===== src/rtl/sdfa_setup_streamer.sv =====
// Setup/feature streamer for sdfa_master: replays a host-written per-block
// configuration table on setup_request and feeds buffered feature words on demand.
module sdfa_setup_streamer #(
    parameter  int BLOCK_NUM  = 8,
    parameter  int ADDR_WIDTH = 3,
    parameter  int FIFO_DEPTH = 16,
    localparam int ID_WIDTH   = 3*BLOCK_NUM + 3*ADDR_WIDTH
) (
    input  logic                  clk,
    input  logic                  rstn,
    // configuration table
    input  logic                  cfg_we,
    input  logic [ADDR_WIDTH-1:0] cfg_addr,
    input  logic [ID_WIDTH-1:0]   cfg_block_id,
    input  logic [ADDR_WIDTH-1:0] cfg_num_per_layer,
    input  logic [BLOCK_NUM-1:0]  cfg_read_block,
    input  logic                  cfg_clear,
    output logic                  cfg_err,
    // setup stream
    input  logic                  setup_request,
    output logic                  setup_valid,
    output logic [ID_WIDTH-1:0]   BLOCK_ID_INPUT,
    output logic [ADDR_WIDTH-1:0] BLOCK_NUM_PER_LAYER_INPUT,
    output logic [BLOCK_NUM-1:0]  READ_BLOCK_INPUT,
    output logic                  setup_done,
    // feature stream
    input  logic                  feat_push,
    input  logic [BLOCK_NUM-1:0]  feat_data,
    output logic                  feat_full,
    output logic                  feat_ovf,
    input  logic                  block_result_request,
    input  logic                  done,
    output logic [BLOCK_NUM-1:0]  feature,
    output logic                  feature_valid
);

    localparam int PTR_W = $clog2(FIFO_DEPTH);
    localparam int CNT_W = PTR_W + 1;
    localparam logic [ADDR_WIDTH-1:0] LAST_K  = ADDR_WIDTH'(BLOCK_NUM - 1);
    localparam logic [CNT_W-1:0]      DEPTH_C = CNT_W'(FIFO_DEPTH);

    typedef enum logic [1:0] {
        ST_IDLE,
        ST_LOAD,
        ST_WAIT_LOW
    } state_t;

    state_t                r_state;
    logic [ADDR_WIDTH-1:0] r_k;
    logic [BLOCK_NUM-1:0]  r_valid;

    logic [ID_WIDTH-1:0]   r_tbl_id  [BLOCK_NUM];
    logic [ADDR_WIDTH-1:0] r_tbl_npl [BLOCK_NUM];
    logic [BLOCK_NUM-1:0]  r_tbl_rb  [BLOCK_NUM];

    logic                  w_in_load;
    logic                  w_addr_ok;
    logic                  w_wr;
    logic [ADDR_WIDTH-1:0] w_nidx;
    logic                  w_nvalid;
    logic [ID_WIDTH-1:0]   w_ent_id;
    logic [ADDR_WIDTH-1:0] w_ent_npl;
    logic [BLOCK_NUM-1:0]  w_ent_rb;

    assign w_in_load = (r_state == ST_LOAD);
    assign w_addr_ok = int'(cfg_addr) < BLOCK_NUM;
    assign w_wr      = cfg_we && !w_in_load && w_addr_ok && !cfg_clear;

    // Index of the entry presented after the next edge: 0 when starting, k+1 while loading.
    assign w_nidx    = (w_in_load && (r_k != LAST_K)) ? r_k + 1'b1 : '0;
    assign w_nvalid  = r_valid[w_nidx];
    assign w_ent_id  = w_nvalid ? r_tbl_id[w_nidx]  : '0;
    assign w_ent_npl = w_nvalid ? r_tbl_npl[w_nidx] : '0;
    assign w_ent_rb  = w_nvalid ? r_tbl_rb[w_nidx]  : '0;

    always_ff @(posedge clk) begin
        if (w_wr) begin
            r_tbl_id[cfg_addr]  <= cfg_block_id;
            r_tbl_npl[cfg_addr] <= cfg_num_per_layer;
            r_tbl_rb[cfg_addr]  <= cfg_read_block;
        end
    end

    always_ff @(posedge clk or negedge rstn) begin
        if (!rstn) begin
            r_state                   <= ST_IDLE;
            r_k                       <= '0;
            r_valid                   <= '0;
            cfg_err                   <= 1'b0;
            setup_valid               <= 1'b0;
            setup_done                <= 1'b0;
            BLOCK_ID_INPUT            <= '0;
            BLOCK_NUM_PER_LAYER_INPUT <= '0;
            READ_BLOCK_INPUT          <= '0;
        end else begin
            cfg_err    <= cfg_we && (w_in_load || !w_addr_ok);
            setup_done <= 1'b0;

            if (cfg_clear && !w_in_load) begin
                r_valid <= '0;
            end else if (w_wr) begin
                r_valid[cfg_addr] <= 1'b1;
            end

            case (r_state)
                ST_IDLE: begin
                    if (setup_request) begin
                        r_state                   <= ST_LOAD;
                        r_k                       <= '0;
                        setup_valid               <= 1'b1;
                        BLOCK_ID_INPUT            <= w_ent_id;
                        BLOCK_NUM_PER_LAYER_INPUT <= w_ent_npl;
                        READ_BLOCK_INPUT          <= w_ent_rb;
                    end
                end
                ST_LOAD: begin
                    if (r_k == LAST_K) begin
                        r_state                   <= ST_WAIT_LOW;
                        setup_valid               <= 1'b0;
                        setup_done                <= 1'b1;
                        BLOCK_ID_INPUT            <= '0;
                        BLOCK_NUM_PER_LAYER_INPUT <= '0;
                        READ_BLOCK_INPUT          <= '0;
                    end else begin
                        r_k                       <= r_k + 1'b1;
                        setup_valid               <= 1'b1;
                        BLOCK_ID_INPUT            <= w_ent_id;
                        BLOCK_NUM_PER_LAYER_INPUT <= w_ent_npl;
                        READ_BLOCK_INPUT          <= w_ent_rb;
                    end
                end
                ST_WAIT_LOW: begin
                    // A request held high must drop before another load can start.
                    if (!setup_request) begin
                        r_state <= ST_IDLE;
                    end
                end
                default: r_state <= ST_IDLE;
            endcase
        end
    end

    logic [BLOCK_NUM-1:0] r_mem [FIFO_DEPTH];
    logic [PTR_W-1:0]     r_wptr;
    logic [PTR_W-1:0]     r_rptr;
    logic [CNT_W-1:0]     r_count;
    logic                 r_stream;

    logic                 w_empty;
    logic                 w_full_now;
    logic                 w_pop;
    logic                 w_push;
    logic [CNT_W-1:0]     w_count_nxt;

    assign w_empty     = (r_count == '0);
    assign w_full_now  = (r_count == DEPTH_C);
    // done wins over an active stream, so nothing is popped in the cycle it is seen.
    assign w_pop       = r_stream && !done && !w_empty;
    assign w_push      = feat_push && (!w_full_now || w_pop);
    assign w_count_nxt = r_count + CNT_W'(w_push) - CNT_W'(w_pop);

    always_ff @(posedge clk) begin
        if (w_push) begin
            r_mem[r_wptr] <= feat_data;
        end
    end

    always_ff @(posedge clk or negedge rstn) begin
        if (!rstn) begin
            r_wptr        <= '0;
            r_rptr        <= '0;
            r_count       <= '0;
            r_stream      <= 1'b0;
            feat_full     <= 1'b0;
            feat_ovf      <= 1'b0;
            feature       <= '0;
            feature_valid <= 1'b0;
        end else begin
            if (done) begin
                r_stream <= 1'b0;
            end else if (block_result_request) begin
                r_stream <= 1'b1;
            end

            if (w_push) begin
                r_wptr <= r_wptr + 1'b1;
            end
            if (w_pop) begin
                r_rptr <= r_rptr + 1'b1;
            end
            r_count   <= w_count_nxt;
            feat_full <= (w_count_nxt == DEPTH_C);

            if (feat_push && w_full_now && !w_pop) begin
                feat_ovf <= 1'b1;
            end

            feature_valid <= w_pop;
            if (w_pop) begin
                feature <= r_mem[r_rptr];
            end else if (!(r_stream && !done)) begin
                feature <= '0;
            end
        end
    end

endmodule


===== config.mk =====
export PLATFORM = asap7
export DESIGN_NAME = sdfa_setup_streamer
export DESIGN_NICKNAME = d
export VERILOG_FILES = /design/src/rtl/sdfa_setup_streamer.sv
export SDC_FILE = /design/constraint.sdc
export NUM_CORES = 1
export LEC_CHECK = 0
export ABC_AREA = 1
export BUFFER_PORTS_ARGS = -buffer_cell BUFx4_ASAP7_75t_R
export CORE_MARGIN = 3
export CORE_UTILIZATION = 45
export CORNER = BC
export DETAILED_ROUTE_END_ITERATION = 6
export PLACE_DENSITY_LB_ADDON = 0.15
export SLEW_MARGIN = 10
export SYNTH_ARGS = -nofsm -noshare
export SYNTH_HDL_FRONTEND = slang
export SYNTH_SLANG_ARGS = --single-unit

===== constraint.sdc =====
# times in ps, capacitances in fF
create_clock -name clk -period 490 [get_ports clk]
set_clock_uncertainty 10 [all_clocks]
set_input_delay 98 -clock clk [delete_from_list [all_inputs] [get_ports clk]]
set_output_delay 98 -clock clk [all_outputs]
set_load 3 [all_outputs]

==> Flow_metrics.wiki, run 1 <==
{| class="wikitable"
! Metric !! Value
|-
| Run status || finished, final reports clean
|-
| Fmax || 2.82 GHz
|-
| Placed wire-length estimate after detailed placement || 5660 um
|-
| Async set-reset flop share out of synthesis || 15.0%
|-
| Relative slew slack || 23.8%
|-
| Worst min path class || in2async
|-
| M2 Wirelength || 3770 um
|-
| Clock period minus final worst setup slack || 355 ps
|-
| Starting utilization of the core area || 45.7%
|-
| Slowest cell on crit path || BUFx3_ASAP7_75t_R
|-
| Dominant cell type by count on the critical path || AO21x1_ASAP7_75t_R
|-
| CP arrival || 405 ps
|-
| R2R cell count || 7
|-
| Critical path launch point || r_k[0]$_DFFE_PN0P_
|-
| Vias post-DR || 28100
|-
| Crit Path Class || reg2reg
|-
| I/O pin cnt || 121
|-
| Register-to-register setup slack || 135 ps
|-
| Die extent in x || 35.8 um
|-
| RSZ-0062 raised after global routing || false
|-
| CP Data Required Time || 540 ps
|-
| Antenna violation net count after detailed routing || 0
|-
| Filler cell count in the final layout || 4556
|-
| Largest cells by area after synthesis || DFFHQNx1_ASAP7_75t_R (35%), AO21x1_ASAP7_75t_R (16%), NAND2x1_ASAP7_75t_R (11%)
|-
| Area added between synthesis and finish || 5.52%
|-
| Clock Sinks || 565
|-
| Distinct cells, synth || 31
|-
| Cells resized by post-CTS repair || 0
|-
| Count of input and output buffers || 120
|-
| Drt pass-1 iters || 5
|-
| DRC Markers || 0
|-
| Routed M4 length || 881 um
|-
| CTS tree || built
|-
| Sequential cell area fraction in the yosys report || 43.0%
|-
| Most used DFF post-synth || DFFHQNx1_ASAP7_75t_R
|-
| H-Tree Depth || 1
|-
| Clock slew seen by the registers of the worst setup and hold paths || 14 ps
|-
| Lkg Pwr || 0.260 uW
|-
| Biggest cell delay along the critical path || 69 ps
|-
| Total standard cell area after synthesis || 401 sq um
|-
| Synth area leader || DFFHQNx1_ASAP7_75t_R
|-
| Post-Place Cell Area || 410 sq um
|-
| Final weighted congestion in routability-driven placement || 0.570
|-
| Detailed-route vias per instance || 7.64
|-
| M3 wire length || 4820 um
|-
| Avg WL per Cell || 2.65 um
|-
| Warnings, synthesis || 1
|-
| First-pass GRT wire length || 14400 um
|-
| Post-synthesis instance total || 3346
|-
| List of cells traversed by the critical path || XNOR2x1 > NOR2x2 > BUFx3 > AO21x1 > AO21x1 > AND2x2 > OAI21x1
|-
| Site row count || 109
|-
| Post-synth top area share || 34.9%
|-
| Via count of the first global-routing pass || 25100
|-
| Sum of negative setup slack || 0 ps
|-
| Count of antenna diodes in the layout || 0
|-
| Number of pins exceeding their max-slew limit in the final report || 0
|-
| Least-Margin Pin Slew || 244 ps
|-
| Final instance area || 423 sq um
|-
| TritonCTS Buffers || 30
|-
| CTS Root Buffer Type || BUFx8_ASAP7_75t_R
|-
| Fin. Hold Viols || 0
|-
| Share of final-layout standard cells stronger than drive strength 1 || 12.8%
|-
| Area used by multi-input combinational logic || 188 sq um
|-
| Max-Cap Viols || 0
|-
| Reg2reg end || BLOCK_ID_INPUT[6]$_DFFE_PN0P_
|-
| Seq cells post-synth || 565
|-
| Reg-to-reg startpoint || r_k[0]$_DFFE_PN0P_
|-
| Final net count || 3443
|-
| Die area || 1280 sq um
|-
| Clock latency at the later pin of the worst-skew pair || 79 ps
|-
| Number of buffers added for setup after CTS || 0
|-
| Die height || 35.8 um
|-
| Category of the worst setup path capture point || register
|-
| Crit start category || register
|-
| Util after Layout || 48.2%
|-
| Area taken by flip-flops and latches || 172 sq um
|-
| Average cell area after synthesis || 0.120 sq um
|-
| Setup violations, final || 0
|-
| IR Drop Worst-Case VDD || 7.14 mV
|-
| Largest net degree at the start of global routing || 157
|-
| Maximum buffer depth of the clock tree || 3
|-
| Areal power density over the cells || 21200 nW/um^2
|-
| Core area || 877 sq um
|-
| Total congestion overflow after global routing || 0
|-
| Drt initial violations || 455
|-
| Crit path max fanout || 52
|-
| Routed Wire Length || 9740 um
|-
| Period utilisation layout || 72.5%
|-
| Global Route Usage Sum || 8.76%
|-
| Number of hold-repair buffers added at the cts stage || 0
|}
final cells by class:
cell class	count	area share, %
tie	85	0.879
clock inverter	4	0.0759
multi-input combinational	2051	44.5
timing repair buffer	160	3.97
inverter	486	5.05
tap	273	1.88
sequential	565	40.7
clock buffer	51	2.95
logic make-up after synthesis:
kind of cell,count (synthesis),synth area share (%)
simple gates,1085,24.1
xor+xnor,11,0.444
fa+ha+maj,1,0.0510
compound gates,954,22.3
other cells,1,0.0109
buf+inv,729,10.2
flops,565,43.0
routing by layer:
layer | share of wire [%] | vias to the layer above | GRT usage, %
M3 | 49 | 1478 | 18.5
M6 | 0 | 0 | 0
M2 | 39 | 15800 | 20.5
M4 | 9.0 | 140 | 1.63
M5 | 2.7 | 0 | 1.61
M1 | - | 10700 | -
M7 | 0 | - | 0
layout by cell type, fill, tap and decap left out, drive strengths merged:
| cell | netlist | final |
|---|---|---|
| AND2 | 60 | 60 |
| AND3 | 401 | 401 |
| AND4 | 2 | 2 |
| AO21 | 716 | 716 |
| AO221 | 10 | 10 |
| AOI21 | 27 | 27 |
| AOI211 | 2 | 2 |
| AOI22 | 1 | 1 |
| BUF | 243 | 211 |
| DFFASRHQN | 85 | 85 |
| DFFHQN | 480 | 480 |
| FA | 1 | 1 |
| INV | 486 | 490 |
| NAND2 | 535 | 535 |
| NAND3 | 2 | 2 |
| NOR2 | 74 | 74 |
| NOR3 | 3 | 3 |
| OA21 | 114 | 114 |
| OAI21 | 84 | 84 |
| OR2 | 6 | 6 |
| OR4 | 2 | 2 |
| TIEHI | 1 | 85 |
| XNOR2 | 2 | 2 |
| XOR2 | 9 | 9 |
where the power goes:
part,internal [uW],switching [uW]
combinational,1730,2480
sequential,3070,345
clock,715,623
total,5520,3440
cell usage after synthesis, drive strengths merged (3+ instances only):
library cell	n
BUF	243
OR2	6
NOR2	74
XOR2	9
NAND2	535
OA21	114
NOR3	3
DFFASRHQN	85
AOI21	27
AO221	10
DFFHQN	480
OAI21	84
AO21	716
AND3	401
AND2	60
INV	486
flip-flops by register name (all words and copies together) (netlist names), 2 cells and up:
signal / cells
feature: 8
r_count: 5
r_rptr: 4
r_k: 3
BLOCK_NUM_PER_LAYER_INPUT: 3
r_tbl_npl: 24
r_mem: 128
r_valid: 8
r_tbl_id: 264
READ_BLOCK_INPUT: 8
BLOCK_ID_INPUT: 33
r_wptr: 4
r_state: 2
r_tbl_rb: 64
critical path, delay by kind of cell, from the launching register on:
kind                   cells  cell delay, ps
AND/OR/NAND/NOR            2              71
buffers and inverters      1              69
flip-flops                 1              65
AO/OA/AOI/OAI              3              53
XOR/XNOR                   1              27
worst max path at each step:
stage,endpoint,slack (ps),depth (start not counted)
floorplan,feat_full$_DFF_PN0_,163,12
global placement,feat_full$_DFF_PN0_,131,13
detailed placement,feat_full$_DFF_PN0_,129,13
CTS,BLOCK_ID_INPUT[6]$_DFFE_PN0P_,142,7
global route,BLOCK_ID_INPUT[4]$_DFFE_PN0P_,121,7
finish,BLOCK_ID_INPUT[6]$_DFFE_PN0P_,135,7
through the flow:
step | power (uW) | hold WS, ps | std cells | setup WS, ps
6_report | 8960 | 23.2 | 3675 | 135
5_1_grt | 9240 | 15.4 | 3675 | 121
4_1_cts | 8970 | 19.3 | 3674 | 142
3_5_place_dp | 7670 | 34.2 | 3619 | 129
3_3_place_gp | 7630 | 34.3 | 3619 | 131
2_1_floorplan | 7170 | 33.2 | 3430 | 163
Note: power is estimated with default switching activity, not from simulation.
==> run 2: changes to the inputs <==
==> constraint.sdc (replaced) <==
# times in ps, capacitances in fF
create_clock -name clk -period 310 [get_ports clk]
set_clock_uncertainty 10 [all_clocks]
set_input_delay 62 -clock clk [delete_from_list [all_inputs] [get_ports clk]]
set_output_delay 62 -clock clk [all_outputs]
set_load 3 [all_outputs]
==> run 2 against run 1 <==
Effect of this change:
- global-route usage is 0.12 points higher
- cell count is 2.4% higher
- design area is 2.5% higher
- count of clock-buffer cells in the layout is 2 lower
- total power is 62% higher
- maximum frequency is 17% higher
- routed wire length is 0.70% higher
==> Flow_metrics.wiki, run 2 (synthesis gave the netlist of run 1 again) <==
{| class="wikitable"
! Metric !! Value
|-
| Run status || finished, final reports clean
|-
| Lkg Pwr || 0.270 uW (+3.9%)
|-
| Switching Power || 5530 uW (+60%)
|-
| R2R cell count || 8 (+1)
|-
| TritonCTS Buffers || 31 (+3.3%)
|-
| Beginning of the worst hold path || cfg_block_id[21]
|-
| Sw Ratio || 38.0% (-0.43 points)
|-
| Final net count || 3530 (+2.5%)
|-
| M2 Wirelength || 3720 um (-1.4%)
|-
| Relative slew slack || 51.1% (+27 points)
|-
| Post-Place Cell Area || 415 sq um (+1.3%)
|-
| Clock latency at the later pin of the worst-skew pair || 80 ps (about the same)
|-
| Register-to-register setup slack || 7 ps (-128 ps)
|-
| Power share of the clock group || 16.1% (+1.2 points)
|-
| Dominant cell type by count on the critical path || AO21x1_ASAP7_75t_R
|-
| Areal power density over the cells || 33600 nW/um^2 (+58%)
|-
| Clock slew seen by the registers of the worst setup and hold paths || 15 ps (+2 ps)
|-
| Relative contribution of combinational cells to total power || 47.0% (about the same)
|-
| Die area || 1280 sq um (unchanged)
|-
| Number of buffers added for setup after CTS || 0 (unchanged)
|-
| Die extent in x || 35.8 um (unchanged)
|-
| Count of input and output buffers || 120 (unchanged)
|-
| DRC Markers || 0 (unchanged)
|-
| Placed wire-length estimate after detailed placement || 5950 um (+5.1%)
|-
| RSZ-0062 raised after global routing || false
|-
| Fin. Hold Viols || 0 (unchanged)
|-
| Pre-CTS setup slack || 0.875 ps (-128 ps)
|-
| CP Data Required Time || 367 ps (-173 ps)
|-
| Share of final-layout standard cells stronger than drive strength 1 || 15.0% (+2.2 points)
|-
| Count of antenna diodes in the layout || 0 (unchanged)
|-
| Period utilisation layout || 97.7% (+25 points)
|-
| Clock Sinks || 565 (unchanged)
|-
| List of cells traversed by the critical path || INVx1 > NOR2x2 > BUFx24 > NAND2x1 > AO21x1 > AO21x1 > AND2x2 > OAI21x1
|-
| Reg-to-reg startpoint || r_k[0]$_DFFE_PN0P_
|-
| Final instance area || 433 sq um (+2.5%)
|-
| Largest registers || r_tbl_id x264, r_mem x128, r_tbl_rb x64
|-
| Internal power of the cells || 9020 uW (+63%)
|-
| Clock period minus final worst setup slack || 303 ps (-52.1 ps)
|-
| Core area || 877 sq um (unchanged)
|-
| Most frequent cells in the layout || AO21x1_ASAP7_75t_R (716), NAND2x1_ASAP7_75t_R (520), INVx1_ASAP7_75t_R (480), DFFHQNx1_ASAP7_75t_R (480), AND3x1_ASAP7_75t_R (400)
|-
| Final weighted congestion in routability-driven placement || 0.583 (+2.2%)
|-
| Sum of negative setup slack || 0 ps (unchanged)
|-
| Max-Cap Viols || 0 (unchanged)
|-
| Via count of the first global-routing pass || 25700 (+2.2%)
|-
| Biggest cell delay along the critical path || 65 ps (-4 ps)
|-
| I/O pin cnt || 121 (unchanged)
|-
| CTS tree || built
|-
| CTS Root Buffer Type || BUFx8_ASAP7_75t_R
|-
| Routed Wire Length || 9800 um (+0.70%)
|-
| Avg WL per Cell || 2.61 um (-1.7%)
|-
| Max reg flops || 264 (unchanged)
|-
| Starting utilization of the core area || 45.7% (unchanged)
|-
| Vias post-DR || 28500 (+1.5%)
|-
| M3 wire length || 4900 um (+1.8%)
|-
| Maximum buffer depth of the clock tree || 3 (unchanged)
|-
| Cell depth of the worst min-delay path || 3
|-
| Slowest cell on crit path || DFFASRHQNx1_ASAP7_75t_R
|-
| Detailed-route vias per instance || 7.57 (-0.90%)
|-
| Drt pass-1 iters || 5 (unchanged)
|-
| Area added between synthesis and finish || 8.16%
|-
| Category of cells accounting for the largest share of critical-path delay || simple AND/OR/NAND/NOR gates
|-
| Worst min path class || in2reg
|-
| Category of the worst setup path capture point || register
|-
| CP arrival || 360 ps (-45 ps)
|-
| Global Route Usage Sum || 8.89% (+0.12 points)
|-
| Site row count || 109 (unchanged)
|-
| Drt initial violations || 482 (+5.9%)
|-
| Die height || 35.8 um (unchanged)
|-
| H-Tree Depth || 1 (unchanged)
|-
| Worst hold path endpoint || r_tbl_id[6][21]$_DFFE_PP_
|-
| Fmax || 3.30 GHz (+17%)
|-
| Least-Margin Pin Slew || 156 ps (-87.3 ps)
|-
| Crit start category || register
|-
| Number of pins exceeding their max-slew limit in the final report || 0 (unchanged)
|-
| Setup slack after layout || 7.05 ps (-128 ps)
|-
| Largest net degree at the start of global routing || 94 (-40%)
|-
| Antenna violation net count after detailed routing || 0 (unchanged)
|-
| Buf/Inv on CP || 2 (+1)
|-
| Crit Path Class || reg2reg
|-
| First-pass GRT wire length || 14600 um (+1.8%)
|-
| Most flop-heavy register || r_tbl_id
|-
| Crit path max fanout || 48 (-7.7%)
|-
| Routed M4 length || 917 um (+4.1%)
|-
| IR Drop Worst-Case VDD || 12.7 mV (+77%)
|-
| Portion of total power attributed to sequential cells || 36.9% (-1.2 points)
|-
| Reg2reg end || BLOCK_ID_INPUT[17]$_DFFE_PN0P_
|-
| Setup violations, final || 0 (unchanged)
|-
| Most frequent standard cell in the layout excluding fill and tap cells || AO21x1_ASAP7_75t_R
|-
| Total congestion overflow after global routing || 0 (unchanged)
|}
-- run 2: changes by cell type in the layout (fill, tap and decap cells not counted), sizes merged --
cell | previous run | this run
INV | 490 | 493
CKINVDC | 0 | 1
BUF | 211 | 295
-- run 2: cell type report --
class                           instances  area (sq um)
Fill cell                            4557           444
Timing Repair Buffer                  246          25.1
Tie cell                               85          3.72
Clock buffer                           49          14.1
Multi-Input combinational cell       2051           188
Sequential cell                       565           172
Clock inverter                          8         0.962
Tap cell                              273          7.96
Inverter                              486          21.3
-- run 2: through the flow --
| step | cells | total power (uW) | hold WS (ps) | util [%] |
|---|---|---|---|---|
| after floorplan | 3430 | 11300 | 33.2 | - |
| after CTS | 3763 | 14600 | 0.328 | 49.4 |
| after global routing | 3763 | 15000 | 0.882 | 49.4 |
| final | 3763 | 14500 | 5.48 | 49.4 |
| after detailed placement | 3662 | 12300 | 34.4 | 47.3 |
| after global placement | 3662 | 12200 | 34.2 | 47.3 |
-- run 2: power groups by stage --
stage	Clock, uW	Sequential, uW	Combinational (uW)
final	2350	5360	6840
after floorplan	0	5400	5920
after detailed placement	0	5470	6790
after global routing	2440	5410	7140
after global placement	0	5460	6740
after CTS	2360	5370	6840
-- run 2: per-layer routing --
metal	vias to the layer above	track usage (%)	share of wire (%)
M7	-	0	0
M2	15800	20.6	38
M4	155	1.58	9.4
M1	10900	-	-
M3	1621	19.1	50
M6	0	0	0
M5	4	1.48	2.6
-- run 2: repair_timing --
| action | CTS | global route |
|---|---|---|
| endpoints found under the setup margin | 0 | 0 |
| hold buffers | 44 | 0 |
| resized for setup | 0 | 0 |
| hold endpoints to repair | 191 | 0 |
-- run 2: worst register-to-register path, stage by stage (launching register included) --
cell                     delay [ps]
DFFASRHQNx1_ASAP7_75t_R          65
INVx1_ASAP7_75t_R                25
NOR2x2_ASAP7_75t_R               26
BUFx24_ASAP7_75t_R               37
NAND2x1_ASAP7_75t_R              73
AO21x1_ASAP7_75t_R               18
AO21x1_ASAP7_75t_R               14
AND2x2_ASAP7_75t_R               16
OAI21x1_ASAP7_75t_R               7
-- run 2: worst max path at each step --
stage | endpoint | cells after the start | slack, ps | start
floorplan | feat_full$_DFF_PN0_ | 12 | 14 | r_count[3]$_DFF_PN0_
global placement | feat_full$_DFF_PN0_ | 13 | 4 | done
detailed placement | feat_full$_DFF_PN0_ | 13 | 0.9 | done
CTS | feat_full$_DFF_PN0_ | 12 | 15 | r_count[1]$_DFF_PN0_
global route | BLOCK_ID_INPUT[11]$_DFFE_PN0P_ | 8 | 2 | r_k[0]$_DFFE_PN0P_
finish | BLOCK_ID_INPUT[17]$_DFFE_PN0P_ | 8 | 7 | r_k[0]$_DFFE_PN0P_
